### src/rtl/d_rca_pkg.sv
// Shared configuration helpers for the pipelined ripple-carry adder/subtractor.
package d_rca_pkg;

    function automatic int nstage(input int width, input int seg);
        return width / seg;
    endfunction

    function automatic bit cfg_ok(input int width, input int seg);
        return (seg > 0) && (width >= seg) && ((width % seg) == 0);
    endfunction

endpackage

### src/rtl/d_rca_seg.sv
// Combinational SEG-bit ripple slice: sum and carry-out of every bit position.
module d_rca_seg #(
    parameter int SEG = 4
) (
    input  logic [SEG-1:0] i_a,
    input  logic [SEG-1:0] i_b,
    input  logic           i_cin,
    output logic [SEG-1:0] o_sum,
    output logic [SEG-1:0] o_carry
);

    always_comb begin
        logic c;
        o_sum   = '0;
        o_carry = '0;
        c       = i_cin;
        // NOTE: blocking assignments here are deliberate; c must ripple through
        // the loop within one evaluation, which non-blocking would not do.
        for (int i = 0; i < SEG; i++) begin
            o_sum[i]   = i_a[i] ^ i_b[i] ^ c;
            o_carry[i] = (i_a[i] & i_b[i]) | (c & (i_a[i] ^ i_b[i]));
            c          = o_carry[i];
        end
    end

endmodule

### src/rtl/d_rca_pipe.sv
// Pipelined ripple-carry adder/subtractor: one SEG-bit segment per stage,
// valid/ready on both sides, stalls collapse bubbles.
module d_rca_pipe
    import d_rca_pkg::*;
#(
    parameter int WIDTH = 16,
    parameter int SEG   = 4
) (
    input  logic             clk,
    input  logic             rst_n,
    input  logic             in_valid,
    output logic             in_ready,
    input  logic [WIDTH-1:0] in_a,
    input  logic [WIDTH-1:0] in_b,
    input  logic             in_cin,
    input  logic             in_sub,
    output logic             out_valid,
    input  logic             out_ready,
    output logic [WIDTH-1:0] out_sum,
    output logic             out_cout,
    output logic [WIDTH-1:0] out_carry,
    output logic             out_ovf
);

    localparam int NSTAGE = nstage(WIDTH, SEG);

    if (!cfg_ok(WIDTH, SEG)) begin : g_cfg_err
        $error("d_rca_pipe: WIDTH must be a non-zero multiple of SEG");
    end

    // Operands travel with the partial result; c is the carry handed to the next segment.
    typedef struct packed {
        logic             vld;
        logic [WIDTH-1:0] a;
        logic [WIDTH-1:0] b;
        logic [WIDTH-1:0] sum;
        logic [WIDTH-1:0] carry;
        logic             c;
        logic             ovf;
    } stage_t;

    stage_t              r_stg [NSTAGE];
    logic [NSTAGE-1:0]   w_load;

    // A stage loads when empty or when the stage after it is loading.
    always_comb begin
        logic ld;
        w_load = '0;
        ld     = out_ready;
        for (int k = NSTAGE - 1; k >= 0; k--) begin
            ld        = !r_stg[k].vld | ld;
            w_load[k] = ld;
        end
    end

    assign in_ready = rst_n & w_load[0];

    for (genvar k = 0; k < NSTAGE; k++) begin : g_stage
        stage_t         w_src;
        stage_t         w_nxt;
        logic [SEG-1:0] w_seg_sum;
        logic [SEG-1:0] w_seg_carry;
        logic           w_cin_msb;

        if (k == 0) begin : g_src_in
            always_comb begin
                w_src     = '0;
                w_src.vld = in_valid;
                w_src.a   = in_a;
                w_src.b   = in_sub ? ~in_b : in_b;
                w_src.c   = in_sub | in_cin;
            end
        end else begin : g_src_stage
            assign w_src = r_stg[k-1];
        end

        d_rca_seg #(.SEG(SEG)) u_seg (
            .i_a     (w_src.a[k*SEG +: SEG]),
            .i_b     (w_src.b[k*SEG +: SEG]),
            .i_cin   (w_src.c),
            .o_sum   (w_seg_sum),
            .o_carry (w_seg_carry)
        );

        if (SEG > 1) begin : g_cmsb_seg
            assign w_cin_msb = w_seg_carry[SEG-2];
        end else begin : g_cmsb_in
            assign w_cin_msb = w_src.c;
        end

        // ovf is only meaningful once the top segment has been resolved.
        always_comb begin
            w_nxt                       = w_src;
            w_nxt.sum[k*SEG +: SEG]     = w_seg_sum;
            w_nxt.carry[k*SEG +: SEG]   = w_seg_carry;
            w_nxt.c                     = w_seg_carry[SEG-1];
            w_nxt.ovf                   = w_cin_msb ^ w_seg_carry[SEG-1];
        end

        // NOTE: the data fields are reset as well as the valid flag, because the
        // result outputs are driven straight from the last stage and must read 0.
        always_ff @(posedge clk or negedge rst_n) begin
            if (!rst_n) begin
                r_stg[k] <= '0;
            end else if (w_load[k]) begin
                if (w_src.vld) begin
                    r_stg[k] <= w_nxt;
                end else begin
                    r_stg[k].vld <= 1'b0;
                end
            end
        end
    end

    assign out_valid = r_stg[NSTAGE-1].vld;
    assign out_sum   = r_stg[NSTAGE-1].sum;
    assign out_cout  = r_stg[NSTAGE-1].c;
    assign out_carry = r_stg[NSTAGE-1].carry;
    assign out_ovf   = r_stg[NSTAGE-1].ovf;

endmodule

### config.mk
export PLATFORM = asap7
export DESIGN_NAME = d_rca_pipe
export DESIGN_NICKNAME = d
export VERILOG_FILES = /design/src/rtl/d_rca_pkg.sv /design/src/rtl/d_rca_seg.sv /design/src/rtl/d_rca_pipe.sv
export SDC_FILE = /design/constraint.sdc
export NUM_CORES = 1
export LEC_CHECK = 0
export BUFFER_PORTS_ARGS = -buffer_cell BUFx2_ASAP7_75t_R
export CAP_MARGIN = 10
export CORE_MARGIN = 2
export CORE_UTILIZATION = 55
export CORNER = WC
export CTS_CLUSTER_SIZE = 12
export DETAILED_ROUTE_END_ITERATION = 8
export MAX_ROUTING_LAYER = M5
export PLACE_DENSITY = 0.87
export SYNTH_ARGS = -nofsm -noshare
export SYNTH_HDL_FRONTEND = slang
export SYNTH_HIERARCHICAL = 1
export SYNTH_MINIMUM_KEEP_SIZE = 0
export SYNTH_SLANG_ARGS = --single-unit
### constraint.sdc
# times in ps, capacitances in fF
create_clock -name clk -period 1570 [get_ports clk]
set_input_delay 78.5 -clock clk [delete_from_list [all_inputs] [get_ports clk]]
set_output_delay 78.5 -clock clk [all_outputs]
set_load 2 [all_outputs]
* Word level (Yosys, flattened, before mapping)
Index checks and enable logic that the tools add are counted.
Widths: inputs -> output; s select.
** Word-level totals
- Register bits :: 185
- Input port bits :: 38
- Output and inout bits :: 36
** Cells by class
- Multiplexer cells :: 5
- Bitwise gates (word level) :: 88
- Reduce and logical (&&, ||, !) cells :: 8
** Operator list (number)
- $and 1x1->1 :: 33
- $xor 1x1->1 :: 33
- $or 1x1->1 :: 21
- $mux 16 :: 1
- $not 16->16 :: 1
- $reduce_and 2->1 :: 4
- $logic_not 1->1 :: 4
- $mux 1 :: 4

* Depth between registers and ports, before layout
Gate-level depths: netlist of run 1.
- Depth in word-level cells :: 11
- Mapped depth :: 13
- Mapped depth without buffers :: 12

* By module
Netlist of run 1, hierarchy kept.
** Modules (own cells, without submodules)
- d_rca_pipe :: times used 1, cells each 543, area each 87.640 µm²
- d_rca_seg :: times used 4, cells each 12, area each 1.400 µm²

* Least setup slack after synthesis of run 1
No wires, ideal clock.
- Kind :: input-to-reg
- From :: in in_sub
- To :: reg r_stg (netlist bit g_stage[1].w_nxt[21])
- Setup time :: 34.5 ps
- Arrival time :: 570.2 ps
- Data required time :: 1535.5 ps
- Path slack :: 965.3 ps
- Stages :: 12
- Buffers on the path :: 2
- Cells stage by stage :: BUFx2 -> BUFx2 -> XOR2x2 -> FAx1 -> INVx3 -> FAx1 -> INVx3 -> FAx1 -> INVx3 -> FAx1 -> INVx3 -> AO21x1
** RTL lines
- start, declared :: RTL line d_rca_pipe.sv:16 : input logic in_sub,
- end signal, assigned by index :: RTL line d_rca_pipe.sv:107 : r_stg[k] <= w_nxt;
- end, declared :: RTL line d_rca_pipe.sv:42 : stage_t r_stg [NSTAGE];

* Final worst setup path of run 1
- From :: reg r_stg (netlist bit out_valid)
- To :: out in_ready
** Between the ends
- Word-level cells in the longest chain between the ends :: 6
** RTL lines
- $logic_not 1->1 :: RTL line d_rca_pipe.sv:51 : ld = !r_stg[k].vld | ld;
- $or 1x1->1 (4 in a row) :: RTL line d_rca_pipe.sv:51
- $and 1x1->1 :: RTL line d_rca_pipe.sv:56 : assign in_ready = rst_n & w_load[0];
- end, declared :: RTL line d_rca_pipe.sv:12 : output logic in_ready,
No other way between the ends.

==> flow_results.org, run 1 <==
** Floorplanning
- Height of the die :: 17.0 um
- 74 I/O pins were placed.
- Standard-cell row count :: 47
- X dimension of the die :: ~17 um
- The floorplan step defined a die boundary enclosing 290 um2.
- Floorplan core area :: 164 um2
- Initial core utilization :: 56.7%

** Synthesis
- Post-synthesis cell type count :: 26
- Netlist area before placement :: 93.2 um2
- The synthesized netlist devotes 18.9% of its cell area to compound gates.
- XOR/XNOR share of the synthesized area :: just under 3%
- Averaged over all synthesized cells, the footprint is 0.158 um2.
- By area, the combinational part of the netlist is dominated by compound AO/OA/AOI/OAI gates.
- Number of synthesized register bits :: 133
- Of the total synthesized cell area, the portion taken by full adders, half adders and majority gates is 3.50%.
- The Yosys step of the flow raised 36 warnings.
- Gate count of the mapped netlist :: roughly 590
- Summing the sequential cell areas from Yosys gives 54.1% of the chip area.
- Simple-Gate Fraction of Synth Area :: 10.4%

** Placed design
- After detailed placement, the total cell area comes to 104 um2.
- Routability cong. :: 0.622
- Once detailed placement completed, the half-perimeter wirelength came to 1.19 mm.
- Port buffering added 73 buffers.

** Timing
- For the pin with the worst max-slew slack, the measured transition is 245 ps.
- Final number of max-transition violations :: 0
- Upper clock frequency limit :: 1570 MHz
- Headroom to the max-slew limit came out at 23.3%.
- Number of endpoints with negative hold slack in the final report :: 0
- Setup-violating endpoint count in the final report :: 0
- Time the final worst path needs with I/O delays and setup :: 637 ps
- Layout Skew :: 11.9 ps
- Final worst-path cycle share :: 40.6%
- Sum of negative setup slack :: 0 ps
- Setup repair after global routing missed its margin :: no
- Worst Hold Margin :: 6.58 ps

** Detailed routing
- Routed wirelength normalized by instance count :: roughly 1.7 um
- DRT iter0 DRCs :: 162
- For this run, design rule violations remaining after detail routing come to 0.
- Detailed Route WL :: 1.57 mm
- Average vias per placed instance :: 6.31
- Number of optimization iterations in the first detailed-route pass :: 4
- Routed via count :: 5695
- Number of nets with antenna violations after detailed routing :: 0

** Clock tree
- Clock-pin slew on the worst setup and hold paths :: 20 ps
- Deepest level of the CTS H-tree :: 4
- Counting every sink on the clock net gives 133.
- Buffer depth of the longest clock path :: 2
- CTS placed an instance of BUFx4 at the clock tree root.
- Buffers inserted during clock tree synthesis total 17.
- TritonCTS built the clock tree.
- Clock latency reported for the late side of the worst-skew pair :: 125 ps

** Min path
- The startpoint identified for the worst hold timing path is out_ready.
- In this run the worst hold path is classified as primary input to flop.

** Layout
- The filler cells instantiated in the layout total 777.
- Number of diodes added for antenna fixing :: 0
- Cells with a size suffix above 1 make up 27.9% of the layout.
- The finished cells cover 111 um2.
- Area Overhead vs Synth :: 18.5%
- Final design utilization :: roughly two thirds
- FF/Latch Area :: between 50 and 60 um2
- Layout net count :: 851
- Summing all multi-input logic gate instances after layout gives 33.4 um2.

** Outcome
- Status :: completed

** Setup path
- Start of the worst register-to-register path :: g_stage[3].w_nxt[66]$_DFFE_PN0P_
- At the worst endpoint, the required time is around 1500 ps.
- CP startpoint kind :: flop
- Tracing the worst setup path back leads to its startpoint at out_valid$_DFFE_PN0P_.
- Along the worst path, the maximum fanout reaches 35.
- By startpoint and endpoint, the worst setup path is classified as flop to primary output.
- The worst setup path is captured at a primary output.
- Data arrival time at the worst-slack endpoint :: ~560 ps

** Global route
- First-pass GRT wire length :: 2.63 mm
- Vias in the first global route :: 5275
- The total overflow left after global routing is 0.
- In the global route stage, overall resource usage came out at under 10%.
- Largest net degree at the start of global routing :: just under 70

** Power
- The design draws 315 uW.
- Pwr per Cell Area :: 2850 mW/mm2
- Static leakage :: 927 nW
- Max rail drop VDD :: about 990 uV

** Run
- The tool flagged a number of max-cap violations equal to 0.
## what timing repair did
item | CTS | global route
setup buffers | 0 | 0
hold endpoints to repair | 43 | 3
hold buffers | 11 | 3
gates resized for setup | 0 | 0
## worst max-delay path, cell delays in order, from the launching register on
cell and delay (ps):
DFFASRHQNx1 127, OR5x1 94, BUFx2 106, AND2x2 66, BUFx2 35
## Yosys cell counts
| cell type | count | area, um2 |
|---|---|---|
| BUFx2 | 24 | 1.75 |
| NAND2x1 | 3 | 0.262 |
| OA21x2 | 37 | 3.78 |
| FAx1 | 16 | 3.27 |
| AND2x2 | 1 | 0.0875 |
| BUFx6f | 5 | 0.729 |
| OR2x2 | 1 | 0.0875 |
| AND2x4 | 1 | 0.146 |
| AO21x2 | 6 | 0.612 |
| AO21x1 | 34 | 2.97 |
| BUFx3 | 7 | 0.612 |
| INVx1 | 78 | 3.41 |
| TIEHIx1 | 1 | 0.0437 |
| OR5x1 | 1 | 0.117 |
| DFFASRHQNx1 | 133 | 50.4 |
| AOI21x1 | 87 | 10.1 |
| NOR2x1 | 2 | 0.175 |
| XOR2x2 | 9 | 1.44 |
| NAND2x2 | 3 | 0.437 |
| BUFx4f | 5 | 0.583 |
| OR3x1 | 18 | 1.57 |
| OR4x2 | 1 | 0.117 |
| OAI21x1 | 1 | 0.117 |
| AND3x1 | 77 | 6.74 |
| XNOR2x2 | 8 | 1.28 |
| INVx3 | 32 | 2.33 |
## stage by stage
step | cells | worst slack [ps]
final | 903 | 933
after CTS | 900 | 934
after global routing | 903 | 914
after global placement | 858 | 978
after detailed placement | 858 | 965
after floorplan | 723 | 965
## kinds of logic after synthesis
kind of cell,Yosys count
adders and majority gates,16
other,1
DFF,133
xor gates and xnor gates,17
AOI/OAI and AO/OA,165
and+or+nand+nor,108
buffers and inverters,151
## power by group
group          total [mW]  internal, mW  switching [mW]
logic               0.106        0.0502          0.0552
registers           0.129         0.112          0.0165
clock network      0.0803        0.0526          0.0276
total               0.315         0.215          0.0993
## registers in the layout (all words and copies together) (netlist names)
signal / flops
g_stage.w_nxt: 96
out_carry: 15
out_cout: 1
g_stage.w_src: 3
out_valid: 1
out_sum: 16
out_ovf: 1
## path summary, 6_finish.rpt
kind | endpoint | slack [ps] | depth (start not counted)
min | out_valid$_DFFE_PN0P_ | 7 | 3
max | in_ready | 933 | 4
min reg2reg | out_sum[7]$_DFFE_PN0P_ | 83 | 1
max reg2reg | g_stage[3].w_nxt[11]$_DFFE_PN0P_ | 970 | 5
min in group asynchronous | out_sum[11]$_DFFE_PN0P_ | 49 | 3
max in group asynchronous | g_stage[3].w_nxt[18]$_DFFE_PN0P_ | 1453 | 3
## cell type report
cell class / count / share of cell area [%]
clock buffers: 30 / 4.76
clock inverters: 1 / 0.0660
inverters: 110 / 5.20
multi-input cells: 306 / 30.2
flip-flops and latches: 133 / 45.6
well taps: 94 / 2.48
tie cells: 133 / 5.26
repair buffers: 96 / 6.41
## layer usage
metal	routed length [um]	share of wire (%)	track usage (%)
M7	0	0	-
M6	0	0	-
M5	27	1.7	1.69
M4	211	13	3.03
M3	732	47	12.7
M2	603	38	17.0
## layout by cell type, fill, tap and decap left out
master	n
OR3x1	18
FAx1	16
OA21x2	37
BUFx5	2
XNOR2x2	8
OR5x1	1
BUFx8	8
AND2x4	1
XOR2x2	9
DFFASRHQNx1	133
INVx3	33
NAND2x2	3
AND2x2	1
INVx1	78
BUFx4	1
OR2x2	1
AO21x1	34
NAND2x1	3
AND3x1	77
OAI21x1	1
BUFx2	98
NOR2x1	2
BUFx10	17
TIEHIx1	133
OR4x2	1
AOI21x1	87
AO21x2	6
(Power assumes the default switching activity.)
==> run 2: changes to the inputs <==
- CORE_UTILIZATION: 55 -> 54
- PLACE_DENSITY: 0.87 -> 0.89
- clock period: 1570 -> 530 ps (I/O delays scaled with it)
==> flow_results.org, run 2 (synthesis results as in run 1) <==
** Outcome
- Status :: finished with violations
- Failing checks :: negative setup slack

** Min path
- The number of cells on the worst hold path is 5 (+2).
- Class of the tightest hold or removal check :: primary input to flop
- The startpoint identified for the worst hold timing path is in_b[14].

** Detailed routing
- The average wire per standard cell is 1.67 um (-4.3%).
- Number of optimization iterations in the first detailed-route pass :: 4 (unchanged)
- The average via count per standard cell is 6.14 (-2.6%).
- DRT iter0 DRCs :: 144 (-11%)
- Number of nets with antenna violations after detailed routing :: 0 (unchanged)
- Detailed Route WL :: 1.62 mm (+3.2%)
- Total DRC errors in the routed layout :: 0 (unchanged)
- Routed via count :: 5985 (+5.1%)

** Layout
- The number of diodes added for antenna fixing came to 0 (unchanged).
- The number of fillers in the final layout came to 787 (+1.3%).
- Relative to the synthesized area, the layout overhead comes to 23.8%.
- The fraction of final layout cells with drive strength greater than 1 is 34.3% (+6.3 points).
- Cell area after layout :: 115 um2 (+4.4%)
- The area of the multi-input gates is 33.4 um2 (unchanged).
- Commonest non-fill, non-tap cells in the layout :: BUFx2 (168), DFFASRHQNx1 (133), TIEHIx1 (133)
- Most common cell after layout, fill and taps aside :: BUFx2
- Number of flip-flops under the largest register name :: 96 (unchanged)
- Layout net count :: 919 (+8.0%)
- The total area of sequential cells was 50.4 um2 (unchanged).

** Power
- The total power divided by cell area is 8090 mW/mm2 (+180%).
- Max rail drop VDD :: 2680 uV (+170%)
- The static leakage power came to 993 nW (+7.1%).
- Total Power :: 934 uW (+200%)

** Clock tree
- Count of clock tree sinks :: 133 (unchanged)
- The number of buffers between clock root and the deepest sink was 2 (unchanged).
- TritonCTS built the clock tree.
- Total CTS buffers :: 17 (unchanged)
- Deepest level of the CTS H-tree :: 4 (unchanged)
- Clock latency reported for the late side of the worst-skew pair :: 122 ps (-4 ps)
- Root cell of the clock tree :: BUFx4
- The clock edge transition at the registers on the reported setup and hold paths was 21 ps (about the same).

** Setup path
- The longest individual stage delay on the worst path came to 93 ps (-34 ps).
- Setup crit end kind :: flop
- The data required time at the worst endpoint is 618 ps (-874 ps).
- The critical path is of the flop to flop type.
- The startpoint identified for the worst register-to-register timing path is g_stage[3].w_nxt[62]$_DFFE_PN0P_.
- The critical-path maximum fanout is 2 (-94%).
- Highest-delay cell along the critical path :: DFFASRHQNx1
- Data arrival time at the worst-slack endpoint :: 631 ps (+72 ps)
- Chain of cells forming the critical path :: INVx2 -> FAx1 -> INVx3 -> FAx1 -> INVx3 -> FAx1 -> INVx3 -> FAx1 -> INVx3 -> XOR2x2 -> OR3x1 -> OA21x2
- STA classifies the critical path startpoint as a flop.
- The critical path starts at g_stage[3].w_nxt[62]$_DFFE_PN0P_.
- The worst reg2reg path depth is 12 (+7).

** Timing
- Number of endpoints with negative hold slack in the final report :: 0 (unchanged)
- The final worst setup slack was -13.0 ps (-946 ps).
- Based on the critical path, the design can be clocked at up to 1840 MHz.
- Of the available clock period, the critical path in the final layout requires 102%.
- Worst Hold Margin :: 4.20 ps (-2.38 ps)
- Max-Slew Margin vs Limit :: 35.4% (+12 points)
- Layout Skew :: 7.85 ps (-4.01 ps)
- Setup repair after global routing missed its margin :: yes
- Actual transition at the worst max-transition pin :: 207 ps (-38.8 ps)
- For the finished layout, the period the worst path requires is roughly 540 ps.
- Setup-violating endpoint count in the final report :: 4 (+4)
- Final number of max-transition violations :: 0 (unchanged)

** Global route
- The remaining global-route overflow came to 0 (unchanged).
- The via count of the first global-routing pass is 5533 (+4.9%).
- Total global-route track usage :: 8.88% (-0.21 points)
- The maximum number of pins on one net before global-route repair is 75 (+10%).
- The global-route wire length before repair is 2.70 mm (+2.7%).

** Placed design
- The global placement routability congestion was 0.607 (-2.5%).
- The instance area at placement came to 105 um2 (+0.88%).
- Total half-perimeter wirelength after legalization and detailed placement :: 1.16 mm (-2.2%)
- Port Buf Inserts :: 73 (unchanged)

** Floorplanning
- X dimension of the die :: 17.1 um (+0.71%)
- The die extent in y came to 17.1 um (+0.71%).
- The core region area came to 169 um2 (+3.0%).
- Boundary Pins :: 74 (unchanged)
- The total die area was 294 um2 (+1.4%).
- The effective utilization at floorplan is 55.1% (-1.6 points).
- The cell row count is 48 (+2.1%).

** Run
- Number of max-capacitance violations reported :: 0 (unchanged)
==> run 2: cell types whose count changed in the layout (fill, tap and decap cells not counted), sizes merged <==
cell,before,now
INV,111,112
BUF,126,194
==> run 2: layout make-up <==
cell class              instances  share of cell area (%)
tie cells                     133                    5.04
well taps                      96                    2.43
clock buffers                  30                    4.21
clock inverters                 2                   0.126
repair buffers                164                    10.6
multi-input cells             306                    28.9
inverters                     110                    5.05
flip-flops and latches        133                    43.7
==> run 2: what timing repair did <==
| item | in CTS | in global routing |
|---|---|---|
| hold buffers | 63 | 1 |
| pin swaps | 1 | 0 |
| hold endpoints to repair | 91 | 1 |
| cloned | 0 | 0 |
| setup buffers | 5 | 2 |
| setup endpoints to repair | 5 | 4 |
==> run 2: through the flow <==
step | util [%] | setup TNS (ps) | std cells | setup WS [ps]
after floorplan | - | 0 | 723 | 7.48
after global placement | 62.0 | 0 | 871 | 13.7
after detailed placement | 62.0 | -5.03 | 871 | -3.90
after CTS | 68.0 | -21.9 | 971 | -11.0
after global routing | 68.1 | -113 | 974 | -36.3
final | 68.1 | -25.3 | 974 | -13.0
==> run 2: final timing paths <==
path	endpoint	slack [ps]
setup / recovery	out_ovf$_DFFE_PN0P_	-13
hold / removal	g_stage[1].w_nxt[48]$_DFFE_PN0P_	4
setup reg to reg	out_ovf$_DFFE_PN0P_	-13
hold reg to reg	out_carry[5]$_DFFE_PN0P_	82
max in group asynchronous	g_stage[2].w_nxt[47]$_DFFE_PN0P_	419
min in group asynchronous	out_sum[0]$_DFFE_PN0P_	16
==> run 2: critical path: cells and delay by family, from the launching register on <==
kind | cells | cell delay [ps]
buffers and inverters | 5 | 112
adders and majority gates | 4 | 195
DFF | 1 | 93
and+or+nand+nor | 1 | 24
AOI/OAI and AO/OA | 1 | 32
xor gates and xnor gates | 1 | 51
==> run 2: power breakdown <==
group	leakage (nW)	internal [mW]	switching, mW
Combinational	552	0.161	0.168
Clock	96.7	0.142	0.0826
Sequential	344	0.332	0.0466
Total	993	0.636	0.298
==> run 2: layer usage <==
metal,up-vias,GRT usage (%),routed length [um]
M5,0,2.27,49
M1,2280,-,-
M2,3281,16.1,600
M4,40,2.28,180
M3,384,12.9,794
M6,0,-,0
M7,-,-,0
==> run 3: changes to the inputs <==
- CORE_UTILIZATION: 54 -> 28
- PLACE_DENSITY: 0.89 -> 0.57
==> flow_results.org, run 3 (synthesis results as in run 1) <==
** Detailed routing
- The average wire per standard cell is 1.77 um (+6.2%).
- The via total after detailed routing was 5902 (-1.4%).
- The initial DRC count is 139 (-3.5%).
- Average vias per placed instance :: 5.77 (-6.0%)
- Total DRC errors in the routed layout :: 0 (unchanged)
- The total length of routed wires was 1.81 mm (+11%).
- The count of nets left with antenna violations after detail routing is 0 (unchanged).
- The number of optimization iterations in the first detailed-route pass came to 3 (-1).

** Timing
- The final worst setup slack came to -1.68 ps (+11.4 ps).
- Final number of max-transition violations :: 0 (unchanged)
- The number of endpoints with negative hold slack in the final report is 0 (unchanged).
- Actual transition at the worst max-transition pin :: 243 ps (+36.8 ps)
- Setup repair after global routing could not meet its margin everywhere.
- Worst Hold Margin :: 4.43 ps (+0.228 ps)
- Setup-violating endpoint count in the final report :: 2 (-2)
- Time the final worst path needs with I/O delays and setup :: 532 ps (-11.4 ps)
- Layout Skew :: 8.04 ps (+0.195 ps)
- Max-Slew Margin vs Limit :: 23.9% (-11 points)
- Upper clock frequency limit :: 1880 MHz (+2.1%)
- Final worst-path cycle share :: 100% (-2.1 points)

** Clock tree
- The maximum level of the CTS H-tree was 4 (unchanged).
- The tree is rooted in a BUFx4.
- The number of buffers between clock root and the deepest sink came to 2 (unchanged).
- Clock latency reported for the late side of the worst-skew pair :: 125 ps (+3 ps)
- The number of buffers added by the clock tree synthesis step was 17 (unchanged).
- TritonCTS built the clock tree.
- The clock sink total came to 133 (unchanged).
- The clock edge transition at the registers on the reported setup and hold paths came to 23 ps (+2 ps).

** Setup path
- The worst reg2reg path depth came to 12 (unchanged).
- The slowest stage of the critical path is the DFFASRHQNx1 cell.
- Data arrival time at the worst-slack endpoint :: 625 ps (-6 ps)
- In this run the worst setup path terminates at out_ovf$_DFFE_PN0P_.
- The cell family contributing the most delay on the critical path is adder cells.
- The data required time at the worst endpoint is 623 ps (+5 ps).
- The combined buffer and inverter count along the critical path is 5 (unchanged).
- Logic depth of the worst path, buffers included :: 12 (unchanged)
- The worst setup path is launched from a flop.
- In this run the critical register-to-register path is captured at out_ovf$_DFFE_PN0P_.
- Start of the worst register-to-register path :: g_stage[3].w_nxt[62]$_DFFE_PN0P_
- STA classifies the critical path endpoint as a flop.
- The longest individual stage delay on the worst path was 93 ps (about the same).
- The most critical setup path has its startpoint at g_stage[3].w_nxt[62]$_DFFE_PN0P_.
- The worst setup path is of the flop to flop kind.
- The internal reg-to-reg setup slack was -2 ps (+11 ps).
- Chain of cells forming the critical path :: INVx2 -> FAx1 -> INVx3 -> FAx1 -> INVx3 -> FAx1 -> INVx3 -> FAx1 -> INVx3 -> XOR2x2 -> OR3x1 -> OA21x2
- The critical-path maximum fanout was 2 (unchanged).

** Global route
- First-pass GRT wire length :: 2.92 mm (+8.0%)
- Total global-route track usage :: 5.87% (-3.0 points)
- The maximum number of pins on one net before global-route repair was 93 (+24%).
- Vias in the first global route :: 5462 (-1.3%)
- Total congestion overflow :: 0 (unchanged)

** Floorplanning
- Initial core utilization :: 28.8% (-26 points)
- Standard-cell row count :: 66 (+38%)
- The total die area is 495 um2 (+68%).
- The chip width came to 22.2 um (+30%).
- The core region area was 323 um2 (+91%).
- The number of placed I/O pins was 74 (unchanged).
- The die extent in y was 22.2 um (+30%).

** Outcome
- Status :: finished with violations
- The final reports fail on negative setup slack.

** Layout
- Layout net count :: 931 (+1.3%)
- Most common cell after layout, fill and taps aside :: BUFx2
- Share of final-layout standard cells stronger than drive strength 1 :: 35.3% (+1.0 points)
- The number of cells in the finished layout apart from fillers is 1022 (+4.9%).
- In the layout the commonest cells are BUFx2 (170), DFFASRHQNx1 (133), TIEHIx1 (133).
- The number of diodes added for antenna fixing came to 0 (unchanged).
- The area growth from synthesis to layout is 26.2%.
- The number of flip-flops under the largest register name was 96 (unchanged).

** Placed design
- The worst-case setup slack after placement is -0.744 ps (+3.16 ps).
- Total half-perimeter wirelength after legalization and detailed placement :: 1.31 mm (+12%)
- Cell count after placement :: 910 (+4.5%)
- Port Buf Inserts :: 73 (unchanged)
- The global placement routability congestion is 0.555 (-8.5%).

** Min path
- Class of the tightest hold or removal check :: primary input to flop

** Power
- The worst-case vdd ir drop is 2540 uV (-5.0%).
- Pwr per Cell Area :: 8060 mW/mm2 (-0.36%)
- The static leakage power came to 1020 nW (+2.3%).

** Run
- The total of max-cap violations came to 0 (unchanged).
[run 3: metal layers]
| metal | vias to the layer above | track usage (%) | wire length [um] |
|---|---|---|---|
| M6 | 0 | - | 0 |
| M2 | 3331 | 11.6 | 851 |
| M5 | 0 | 1.03 | 31 |
| M4 | 43 | 1.70 | 125 |
| M7 | - | - | 0 |
| M3 | 223 | 7.89 | 801 |
| M1 | 2305 | - | - |
[run 3: cell type report]
cell class | count | area, um2
Clock buffer | 21 | 4.16
Clock inverter | 11 | 1.09
Fill cell | 1608 | 206
Inverter | 110 | 5.83
Multi-Input combinational cell | 306 | 33.4
Sequential cell | 133 | 50.4
Tap cell | 132 | 3.85
Tie cell | 133 | 5.82
Timing Repair Buffer | 176 | 13.1
[run 3: through the flow]
| step | util, % | power, mW | setup TNS [ps] | area [um2] |
|---|---|---|---|---|
| global route | 36.4 | 0.989 | -94.1 | 118 |
| finish | 36.4 | 0.949 | -2.08 | 118 |
| CTS | 36.1 | 0.954 | -7.63 | 117 |
| global placement | 32.9 | 0.705 | 0 | 106 |
| floorplan | - | 0.638 | 0 | 99.1 |
| detailed placement | 32.9 | 0.708 | -0.744 | 106 |
[run 3: repair_timing]
item	in CTS	in global routing
hold buffers	70	3
setup buffers	0	7
setup endpoints to repair	4	5
gates cloned	0	0
hold endpoints to repair	74	8
pin swaps	0	5
[run 3: worst min path at each step]
stage,startpoint,endpoint,slack (ps),cells past startpoint
after floorplan,rst_n,g_stage[1].w_nxt[18]$_DFFE_PN0P_,-2,0
after global placement,rst_n,g_stage[1].w_nxt[49]$_DFFE_PN0P_,43,1
after detailed placement,rst_n,g_stage[1].w_nxt[49]$_DFFE_PN0P_,42,1
after CTS,out_ready,out_valid$_DFFE_PN0P_,0.2,5
after global routing,in_b[9],g_stage[1].w_nxt[43]$_DFFE_PN0P_,0.3,5
final,in_b[9],g_stage[1].w_nxt[43]$_DFFE_PN0P_,4,5
[run 3: worst min-delay path, stage by stage]
cell	delay (ps)
BUFx2	19
BUFx2	24
XNOR2x2	31
AND3x1	37
AOI21x1	14
[run 3: power breakdown]
part / internal, mW / switching [mW] / leakage [nW]
clock network: 0.137 / 0.101 / 104
registers: 0.332 / 0.0465 / 344
logic: 0.162 / 0.169 / 567
